### config.mk
export PLATFORM = ihp-sg13g2
export DESIGN_NAME = multicycle_ctrl
export DESIGN_NICKNAME = d
export VERILOG_FILES = /design/src/rtl/mc_ctrl_pkg.sv /design/src/rtl/mc_mem_timer.sv /design/src/rtl/multicycle_ctrl.sv
export SDC_FILE = /design/constraint.sdc
export NUM_CORES = 1
export LEC_CHECK = 0
export ABC_AREA = 0
export BUFFER_PORTS_ARGS = -buffer_cell sg13g2_buf_2
export CORE_MARGIN = 20
export CORE_UTILIZATION = 28
export DETAILED_ROUTE_END_ITERATION = 16
export GPL_TIMING_DRIVEN = 1
export HOLD_SLACK_MARGIN = 0.15
export PLACE_DENSITY = 0.53
export REMOVE_ABC_BUFFERS = 1
export SLEW_MARGIN = 20
export SYNTH_ARGS = -nofsm -noshare
export SYNTH_HDL_FRONTEND = slang
export SYNTH_SLANG_ARGS = --single-unit
### constraint.sdc
create_clock -name clk -period 3.1 [get_ports clk]
set_clock_uncertainty 0.1 [all_clocks]
set_input_delay 0.93 -clock clk [delete_from_list [all_inputs] [get_ports clk]]
set_output_delay 0.93 -clock clk [all_outputs]
set_load 0.005 [all_outputs]
### src/rtl/mc_ctrl_pkg.sv
// mc_ctrl_pkg: state, opcode and datapath-select encodings for the multi-cycle MIPS-subset controller
package mc_ctrl_pkg;
  typedef enum logic [3:0] {
    IDLE, FETCH, DECODE, EXEC_R, EXEC_I, WB_R, WB_I,
    MEM_ADDR, MEM_READ, MEM_WRITE, WB_MEM, BRANCH, JUMP, ERROR
  } state_e;
  localparam logic [5:0] OP_RTYPE = 6'b000000;
  localparam logic [5:0] OP_ADDIU = 6'b001001;
  localparam logic [5:0] OP_LW    = 6'b100011;
  localparam logic [5:0] OP_SW    = 6'b101011;
  localparam logic [5:0] OP_BEQ   = 6'b000100;
  localparam logic [5:0] OP_J     = 6'b000010;
  localparam logic [1:0] ALU_ADD   = 2'b00;
  localparam logic [1:0] ALU_SUB   = 2'b01;
  localparam logic [1:0] ALU_RTYPE = 2'b10;
  localparam logic [1:0] SRCB_REG     = 2'b00;
  localparam logic [1:0] SRCB_FOUR    = 2'b01;
  localparam logic [1:0] SRCB_IMM     = 2'b10;
  localparam logic [1:0] SRCB_IMM_SH2 = 2'b11;
  localparam logic [1:0] PCS_ALU    = 2'b00;
  localparam logic [1:0] PCS_ALUOUT = 2'b01;
  localparam logic [1:0] PCS_JUMP   = 2'b10;
  // Successor of DECODE; anything undecodable lands in ERROR.
  function automatic state_e decode_next(input logic [5:0] op);
    return (op == OP_RTYPE)                 ? EXEC_R   :
           (op == OP_ADDIU)                 ? EXEC_I   :
           (op == OP_LW || op == OP_SW)     ? MEM_ADDR :
           (op == OP_BEQ)                   ? BRANCH   :
           (op == OP_J)                     ? JUMP     : ERROR;
  endfunction
endpackage

### src/rtl/mc_mem_timer.sv
// mc_mem_timer: counts stalled memory-request cycles and flags when MEM_TIMEOUT is reached (0 disables)
module mc_mem_timer #(
  parameter int MEM_TIMEOUT = 16
) (
  input  logic clk,
  input  logic rst_n,
  input  logic mem_req_i,
  input  logic mem_ready_i,
  output logic timeout_o
);
  if (MEM_TIMEOUT > 0) begin : g_tmr
    localparam int W = (MEM_TIMEOUT > 1) ? $clog2(MEM_TIMEOUT) : 1;
    logic [W-1:0] cnt_q, cnt_d;
    // The cycle that would make the count reach MEM_TIMEOUT is the timeout cycle, unless ready arrives.
    assign timeout_o = mem_req_i && !mem_ready_i && (cnt_q == W'(MEM_TIMEOUT - 1));
    // Count only stalled request cycles; any idle or completing cycle restarts the count.
    always_comb cnt_d = (mem_req_i && !mem_ready_i) ? cnt_q + 1'b1 : '0;
    // Wait counter register.
    always_ff @(posedge clk or negedge rst_n)
      if (!rst_n) cnt_q <= '0;
      else        cnt_q <= cnt_d;
  end else begin : g_off
    assign timeout_o = 1'b0;
  end
endmodule

### src/rtl/multicycle_ctrl.sv
// multicycle_ctrl: Moore control FSM for the multi-cycle MIPS-subset datapath; PERF_CNT_EN adds cycle/instruction counters
module multicycle_ctrl
  import mc_ctrl_pkg::*;
#(
  parameter int MEM_TIMEOUT = 16,
  parameter int STATE_W     = 4
) (
  input  logic               clk,
  input  logic               rst_n,
  input  logic [5:0]         opcode,
  input  logic               mem_ready,
  output logic               mem_req,
  output logic               mem_we,
  output logic               i_or_d,
  output logic               ir_write,
  output logic               pc_write,
  output logic               pc_write_cond,
  output logic [1:0]         pc_source,
  output logic               alu_src_a,
  output logic [1:0]         alu_src_b,
  output logic [1:0]         ALU_OP,
  output logic               reg_dst,
  output logic               mem_to_reg,
  output logic               reg_write,
  output logic               illegal_op,
  output logic               mem_timeout,
`ifdef PERF_CNT_EN
  output logic [STATE_W-1:0] state_o,
  output logic [31:0]        cycle_cnt,
  output logic [31:0]        instr_cnt
`else
  output logic [STATE_W-1:0] state_o
`endif
);
  state_e state_q, state_d;
  logic   illegal_q, timeout_q, timeout;
  mc_mem_timer #(.MEM_TIMEOUT(MEM_TIMEOUT)) u_timer (
    .clk(clk), .rst_n(rst_n), .mem_req_i(mem_req), .mem_ready_i(mem_ready), .timeout_o(timeout)
  );
  assign state_o     = STATE_W'(state_q);
  assign illegal_op  = illegal_q;
  assign mem_timeout = timeout_q;
  // Next state and Moore outputs; only FETCH's IR/PC writes follow mem_ready combinationally.
  always_comb begin
    state_d       = state_q;
    mem_req       = 1'b0;
    mem_we        = 1'b0;
    i_or_d        = 1'b0;
    ir_write      = 1'b0;
    pc_write      = 1'b0;
    pc_write_cond = 1'b0;
    pc_source     = PCS_ALU;
    alu_src_a     = 1'b0;
    alu_src_b     = SRCB_REG;
    ALU_OP        = ALU_ADD;
    reg_dst       = 1'b0;
    mem_to_reg    = 1'b0;
    reg_write     = 1'b0;
    case (state_q)
      IDLE:      state_d = FETCH;
      FETCH: begin
        mem_req   = 1'b1;
        alu_src_b = SRCB_FOUR;
        ir_write  = mem_ready;
        pc_write  = mem_ready;
        state_d   = mem_ready ? DECODE : timeout ? ERROR : FETCH;
      end
      DECODE: begin
        alu_src_b = SRCB_IMM_SH2;
        state_d   = decode_next(opcode);
      end
      EXEC_R: begin
        alu_src_a = 1'b1;
        ALU_OP    = ALU_RTYPE;
        state_d   = WB_R;
      end
      WB_R: begin
        reg_write = 1'b1;
        reg_dst   = 1'b1;
        state_d   = FETCH;
      end
      EXEC_I: begin
        alu_src_a = 1'b1;
        alu_src_b = SRCB_IMM;
        state_d   = WB_I;
      end
      WB_I: begin
        reg_write = 1'b1;
        state_d   = FETCH;
      end
      MEM_ADDR: begin
        alu_src_a = 1'b1;
        alu_src_b = SRCB_IMM;
        state_d   = (opcode == OP_LW) ? MEM_READ : MEM_WRITE;
      end
      MEM_READ: begin
        mem_req = 1'b1;
        i_or_d  = 1'b1;
        state_d = mem_ready ? WB_MEM : timeout ? ERROR : MEM_READ;
      end
      WB_MEM: begin
        reg_write  = 1'b1;
        mem_to_reg = 1'b1;
        state_d    = FETCH;
      end
      MEM_WRITE: begin
        mem_req = 1'b1;
        mem_we  = 1'b1;
        i_or_d  = 1'b1;
        state_d = mem_ready ? FETCH : timeout ? ERROR : MEM_WRITE;
      end
      BRANCH: begin
        alu_src_a     = 1'b1;
        ALU_OP        = ALU_SUB;
        pc_write_cond = 1'b1;
        pc_source     = PCS_ALUOUT;
        state_d       = FETCH;
      end
      JUMP: begin
        pc_write  = 1'b1;
        pc_source = PCS_JUMP;
        state_d   = FETCH;
      end
      default:   state_d = ERROR;
    endcase
  end
  // State register plus sticky error flags, all cleared only by reset.
  always_ff @(posedge clk or negedge rst_n)
    if (!rst_n) begin
      state_q   <= IDLE;
      illegal_q <= 1'b0;
      timeout_q <= 1'b0;
    end else begin
      state_q   <= state_d;
      illegal_q <= illegal_q | (state_q == DECODE && state_d == ERROR);
      timeout_q <= timeout_q | timeout;
    end
`ifdef PERF_CNT_EN
  logic [31:0] cycle_cnt_q, instr_cnt_q;
  assign cycle_cnt = cycle_cnt_q;
  assign instr_cnt = instr_cnt_q;
  // An instruction retires whenever FETCH is re-entered from any state other than IDLE or FETCH itself.
  always_ff @(posedge clk or negedge rst_n)
    if (!rst_n) begin
      cycle_cnt_q <= '0;
      instr_cnt_q <= '0;
    end else begin
      cycle_cnt_q <= cycle_cnt_q + ((state_q != IDLE && state_q != ERROR) ? 32'd1 : 32'd0);
      instr_cnt_q <= instr_cnt_q + ((state_d == FETCH && state_q != IDLE && state_q != FETCH) ? 32'd1 : 32'd0);
    end
`endif
endmodule

==> impl_results.md, run 1 <==
- Vias in the first global route: 842
- Final Wtd Congestion: 0.505
- Maxcap violations: 0
- Most frequent cells in the layout: 30 x buf_2, 19 x nor2_1, 10 x nand2b_1, 10 x dfrbpq_1, 8 x a21oi_1
- Area leader, netlist: dfrbpq_1
- Fin. Hold Viols: 0
- Worst-margin pin slew: 0.223 ns
- Port Buffers: 30
- RSZ-0062 raised after global routing: no
- Cell Area, Synth: 0.00143 mm2
- Yosys warnings: 1
- Total GRT Usage: 3.78%
- Core ar.: 0.00483 mm2
- Synth-to-layout area growth: 18.4%
- Iter 0 DRT Violations: 50
- Overall Power: 0.578 mW
- Slew Limit Fails: 0
- Area of the die: 0.0124 mm2
- Yosys reg bits: 10
- Clock-pin slew on the worst setup and hold paths: around 0.040 ns
- Worst EP required: 2.07 ns
- Top post-synthesis cells by area: dfrbpq_1 34%, nor2_1 9.6%, nand2b_1 6.3%
- N_diodes: 0
- Setup crit end kind: output port
- Status: completed
- Tap cells: 0
- Design area: 0.00169 mm2
- CP startpoint kind: input port
- TritonRoute pass-1 iters: 4
- Leak: 200 nW
- Final WS setup: 0.724 ns
- Clk Latency, worst-skew pair: 0.16 ns
- Htree depth: 1
- Max Freq: 421 MHz
- Most common cell after layout, fill and taps aside: buf_2
- WHS Path Cells: 1
- Root Buffer: buf_4
- Worst-path fanout max: 5
- Drt wl/cell: 22.8 um
- HP Class: reg -> reg
- Relative slew slack: around nine tenths
- Layout net count: 152
- Largest net degree at the start of global routing: 9
- Post-detail-place hpwl: about 2700 um
- Setup bufs post-CTS: 0
- CP Data Arrival Time: 1.35 ns
- Setup TNS: 0 ns
- Drc violations: 0
- CTS Hold Bufs: 0
- # setup viols final: 0
- Crit path kind: in -> out
- DIE WIDTH: 111 um
- Starting Density: slightly below 30%
- Count of cell types in the netlist: 25
- R2R depth: 6
- Cell Rows: 18
- First-pass GRT wire length: 5250 um
- # IOs: 31
- Wirelength, routed: 3210 um
- DR vias/cell: 5.65
- CTS resizes: 0
- DP Worst Slack: a little over 0.7 ns
- GRT Residual Overflow: 0
- Power Density: approximately 340 mW/mm2
- Antenna violations before repair: 0
- Mean Syn Cell Area: ~13 um2
- Seq/Total Area, Yosys: 34.3%
- CTS tree: done
- Via count: 796
- Final period util: roughly 77%
- Max VDD drop: ~3000 uV
- Minimum clock period after layout: 2.38 ns
- Area share of the largest cell type after synthesis: between 30 and 40%
- Cts bufs inserted: 3
- Antenna viol nets, final: 0
- WHS: 0.180 ns
- Pins over their fanout limit: 0
- Die Ht: 111 um
- Dpl cell area: 0.00165 mm2
- Clock sink total: 10
- Max Root-Sink Buffers: 2
- Share of cells above drive strength 1: 24.8%
- Mapped Cells: 108
## path summary, 6_finish.rpt
check / to / slack, ns / startpoint
max: pc_write / 0.72 / mem_ready
min: mem_timeout$_DFF_PN0_ / 0.18 / mem_timeout$_DFF_PN0_
max reg2reg: illegal_op$_DFF_PN0_ / 1.78 / state_o[0]$_DFF_PN0_
min reg2reg: mem_timeout$_DFF_PN0_ / 0.18 / mem_timeout$_DFF_PN0_
max in group asynchronous: illegal_op$_DFF_PN0_ / 1.77 / rst_n
min in group asynchronous: mem_timeout$_DFF_PN0_ / 0.84 / rst_n
## power breakdown
| group | switching, mW | internal, mW |
|---|---|---|
| sequential | 0.0257 | 0.223 |
| clock | 0.0247 | 0.0354 |
| combinational | 0.141 | 0.129 |
## cell type report
cell class / count / area [um2]
inverter: 4 / 21.8
timing repair buffer: 37 / 323
sequential: 10 / 490
fill: 345 / 3140
clock buffer: 3 / 43.5
multi-input combinational: 87 / 815
## logic make-up (layout without fill, tap and decap cells)
kind of cell	count (synthesis)	after routing	synth area share, %
flops	10	10	34.3
xor+xnor	3	3	3.05
buf+inv	11	44	8.76
simple gates	68	68	43.3
compound gates	16	16	10.7
## worst max-delay path, cell delays in order
cell and delay [ns]:
buf_2 0.08, inv_1 0.04, nor3_1 0.12, or2_1 0.11, buf_2 0.07
## Yosys cell counts
| master | n |
|---|---|
| nor2_1 | 19 |
| nand2b_1 | 10 |
| nor3_1 | 4 |
| nor2b_1 | 3 |
| nor4_1 | 1 |
| dfrbpq_1 | 10 |
| xor2_1 | 2 |
| nand3_1 | 5 |
| buf_2 | 2 |
| nand4_1 | 5 |
| nor2_2 | 1 |
| nand3b_1 | 3 |
| a21o_1 | 2 |
| a21oi_1 | 8 |
| nand2b_2 | 1 |
| buf_8 | 3 |
| xnor2_1 | 1 |
| or4_1 | 2 |
| and2_1 | 2 |
| o21ai_1 | 6 |
| inv_1 | 4 |
| buf_1 | 2 |
| nand2_1 | 4 |
| or2_1 | 7 |
| or3_1 | 1 |
## stage by stage
stage	utilization [%]	std cells
after floorplan	-	101
after global placement	34.1	138
after detailed placement	34.1	138
after CTS	35.0	141
after global routing	35.0	141
final	35.0	141
## layer usage
layer | up-vias | wire length (um) | global-route usage (%)
Metal3 | 7 | 1350 | 5.67
Metal2 | 352 | 1850 | 10.0
Metal4 | 0 | 17 | 0
Metal5 | - | 0 | 0
Metal1 | 437 | - | -
## flip-flops by register name, indices dropped and copies added, names as in the netlist
register             cells
state_o                  4
mem_timeout              1
u_timer.g_tmr.cnt_q      4
illegal_op               1
Power figures use the tool's default switching activity.
==> run 2, diff against run 1 <==
--- a/config.mk
+++ b/config.mk
@@ -12,7 +12,7 @@
 export DETAILED_ROUTE_END_ITERATION = 16
 export GPL_TIMING_DRIVEN = 1
 export HOLD_SLACK_MARGIN = 0.15
-export PLACE_DENSITY = 0.53
+export PLACE_DENSITY = 0.54
 export REMOVE_ABC_BUFFERS = 1
 export SLEW_MARGIN = 20
 export SYNTH_ARGS = -nofsm -noshare
==> constraint.sdc (replaced) <==
create_clock -name clk -period 2 [get_ports clk]
set_clock_uncertainty 0.1 [all_clocks]
set_input_delay 0.6 -clock clk [delete_from_list [all_inputs] [get_ports clk]]
set_output_delay 0.6 -clock clk [all_outputs]
set_load 0.005 [all_outputs]
==> impl_results.md, run 2 (synthesis gave the netlist of run 1 again) <==
- Setup crit end kind: output port (unchanged)
- N_diodes: 0 (unchanged)
- Wirelength, routed: 3230 um (was 3210 um)
- Root Buffer: buf_4 (unchanged)
- Via count: 813 (was 796)
- Area of the die: 0.0124 mm2 (unchanged)
- Crit path top cell by count: or2_1 (was buf_2)
- TritonRoute pass-1 iters: 4 (unchanged)
- Crit path kind: reg -> out (was in -> out)
- Design area: 0.00169 mm2 (unchanged)
- Filler cell count: 334 (was 345)
- CP max stage delay: 0.24 ns (was 0.12 ns)
- Clock-pin slew on the worst setup and hold paths: 0.04 ns (about the same)
- Die Ht: 111 um (unchanged)
- First-pass GRT wire length: 5180 um (was 5250 um)
- Critical path buffers and inverters: 2 (was 3)
- Leak: 201 nW (was 200 nW)
- Htree depth: 1 (unchanged)
- Dpl cell area: 0.00165 mm2 (unchanged)
- CP startpoint kind: register (was input port)
- RSZ-0062 raised after global routing: no (unchanged)
- CP top delay family: simple AND/OR/NAND/NOR gates (unchanged)
- Power Density: 531 mW/mm2 (was 341 mW/mm2)
- Drt wl/cell: 22.9 um (was 22.8 um)
- HP Start: mem_timeout$_DFF_PN0_ (unchanged)
- Final Wtd Congestion: 0.499 (was 0.505)
- Area of the multi-input gates: 815 um2 (unchanged)
- Relative slew slack: 92.4% (was 91.1%)
- # setup viols final: 0 (unchanged)
- Maxcap violations: 0 (unchanged)
- CTS tree: done (unchanged)
- Final period util: 87.3%
- CP Data Arrival Time: 1.05 ns (was 1.35 ns)
- Worst-margin pin slew: 0.191 ns (was 0.223 ns)
- Clk Latency, worst-skew pair: 0.16 ns (about the same)
- Starting Density: 29.6% (unchanged)
- Vias in the first global route: 804 (was 842)
- Max Root-Sink Buffers: 2 (unchanged)
- DIE WIDTH: 111 um (unchanged)
- Status: completed (unchanged)
- Slowest stage cell, crit path: dfrbpq_1 (was nor3_1)
- Setup bufs post-CTS: 0 (unchanged)
- Reg2Reg Setup Slack: 0.69 ns (was 1.78 ns)
- Total GRT Usage: 3.75% (was 3.78%)
- Most common cell after layout, fill and taps aside: buf_2 (unchanged)
- Minimum clock period after layout: 1.75 ns
- Register area: 490 um2 (unchanged)
- Antenna viol nets, final: 0 (unchanged)
- Dpl cells: 138 (unchanged)
- Cell Rows: 18 (unchanged)
- GRT Residual Overflow: 0 (unchanged)
- Launch point of the worst reg-to-reg path: state_o[0]$_DFF_PN0_ (unchanged)
- Worst-path fanout max: 8 (was 5)
- Setup TNS: 0 ns (unchanged)
- Most frequent cells in the layout: 30 x buf_2, 19 x nor2_1, 10 x nand2b_1, 10 x dfrbpq_1, 8 x a21oi_1 (unchanged)
- WHS Path Cells: 1 (unchanged)
- Tap cells: 0 (unchanged)
- Worst EP required: 1.30 ns (was 2.07 ns)
- CTS Hold Bufs: 0 (unchanged)
- Share of cells above drive strength 1: 24.8% (unchanged)
- Fin. Hold Viols: 0 (unchanged)
- Non-Filler Instances: 141 (unchanged)
- Core ar.: 0.00483 mm2 (unchanged)
- Synth-to-layout area growth: 18.4% (unchanged)
- Max VDD drop: 3650 uV (was 2950 uV)
- Antenna violations before repair: 0 (unchanged)
- # IOs: 31 (unchanged)
- R2r endpoint: illegal_op$_DFF_PN0_ (unchanged)
- Port Buffers: 30 (unchanged)
- Max Freq: 573 MHz
- HP Class: reg -> reg (unchanged)
- Largest net degree at the start of global routing: 9 (unchanged)
- Cts bufs inserted: 3 (unchanged)
- Slew Limit Fails: 0 (unchanged)
- Clock sink total: 10 (unchanged)
- Post-detail-place hpwl: 2730 um (was 2700 um)
- Layout net count: 152 (unchanged)
- DR vias/cell: 5.77 (was 5.65)
- R2R depth: 6 (unchanged)
- Iter 0 DRT Violations: 66 (was 50)
- Crit path cell chain: buf_1 > or2_1 > nor3_1 > or2_1 > buf_2 (was buf_2 > inv_1 > nor3_1 > or2_1 > buf_2)
- Hold Path Sink: mem_timeout$_DFF_PN0_ (unchanged)
- Pins over their fanout limit: 0 (unchanged)
- Drc violations: 0 (unchanged)
- CTS resizes: 0 (unchanged)
-- run 2: metrics by stage --
stage | util, % | hold slack, ns | power, mW | setup slack [ns]
3_5_place_dp | 34.1 | 0.182 | 0.814 | 0.282
4_1_cts | 35.0 | 0.194 | 0.909 | 0.264
3_3_place_gp | 34.1 | 0.171 | 0.814 | 0.297
6_report | 35.0 | 0.188 | 0.899 | 0.254
2_1_floorplan | - | 0.171 | 0.615 | 0.430
5_1_grt | 35.0 | 0.200 | 0.968 | 0.192
-- run 2: routing by layer --
| metal | GRT usage (%) | wire, um |
|---|---|---|
| Metal3 | 5.56 | 1380 |
| Metal5 | 0 | 0 |
| Metal2 | 10.1 | 1810 |
| Metal4 | 0 | 39 |
-- run 2: cell type report --
| class | instances | area share (%) |
|---|---|---|
| flip-flops and latches | 10 | 28.9 |
| inverters | 4 | 1.29 |
| clock buffers | 3 | 2.57 |
| multi-input cells | 87 | 48.1 |
| repair buffers | 37 | 19.1 |
-- run 2: how the worst max path moves through the flow --
stage | slack [ns] | cells past startpoint | endpoint | startpoint
2_1_floorplan | 0.43 | 3 | pc_write | mem_ready
3_3_place_gp | 0.30 | 5 | pc_write | mem_ready
3_5_place_dp | 0.28 | 5 | pc_write | mem_ready
4_1_cts | 0.26 | 5 | pc_write | state_o[2]$_DFF_PN0_
5_1_grt | 0.19 | 5 | alu_src_a | state_o[2]$_DFF_PN0_
6_report | 0.25 | 5 | pc_write | state_o[2]$_DFF_PN0_
-- run 2: report_power, final --
| group | total [mW] | internal, mW | switching (mW) |
|---|---|---|---|
| Sequential | 0.389 | 0.345 | 0.0436 |
| Clock | 0.0930 | 0.0549 | 0.0379 |
| Combinational | 0.417 | 0.199 | 0.218 |
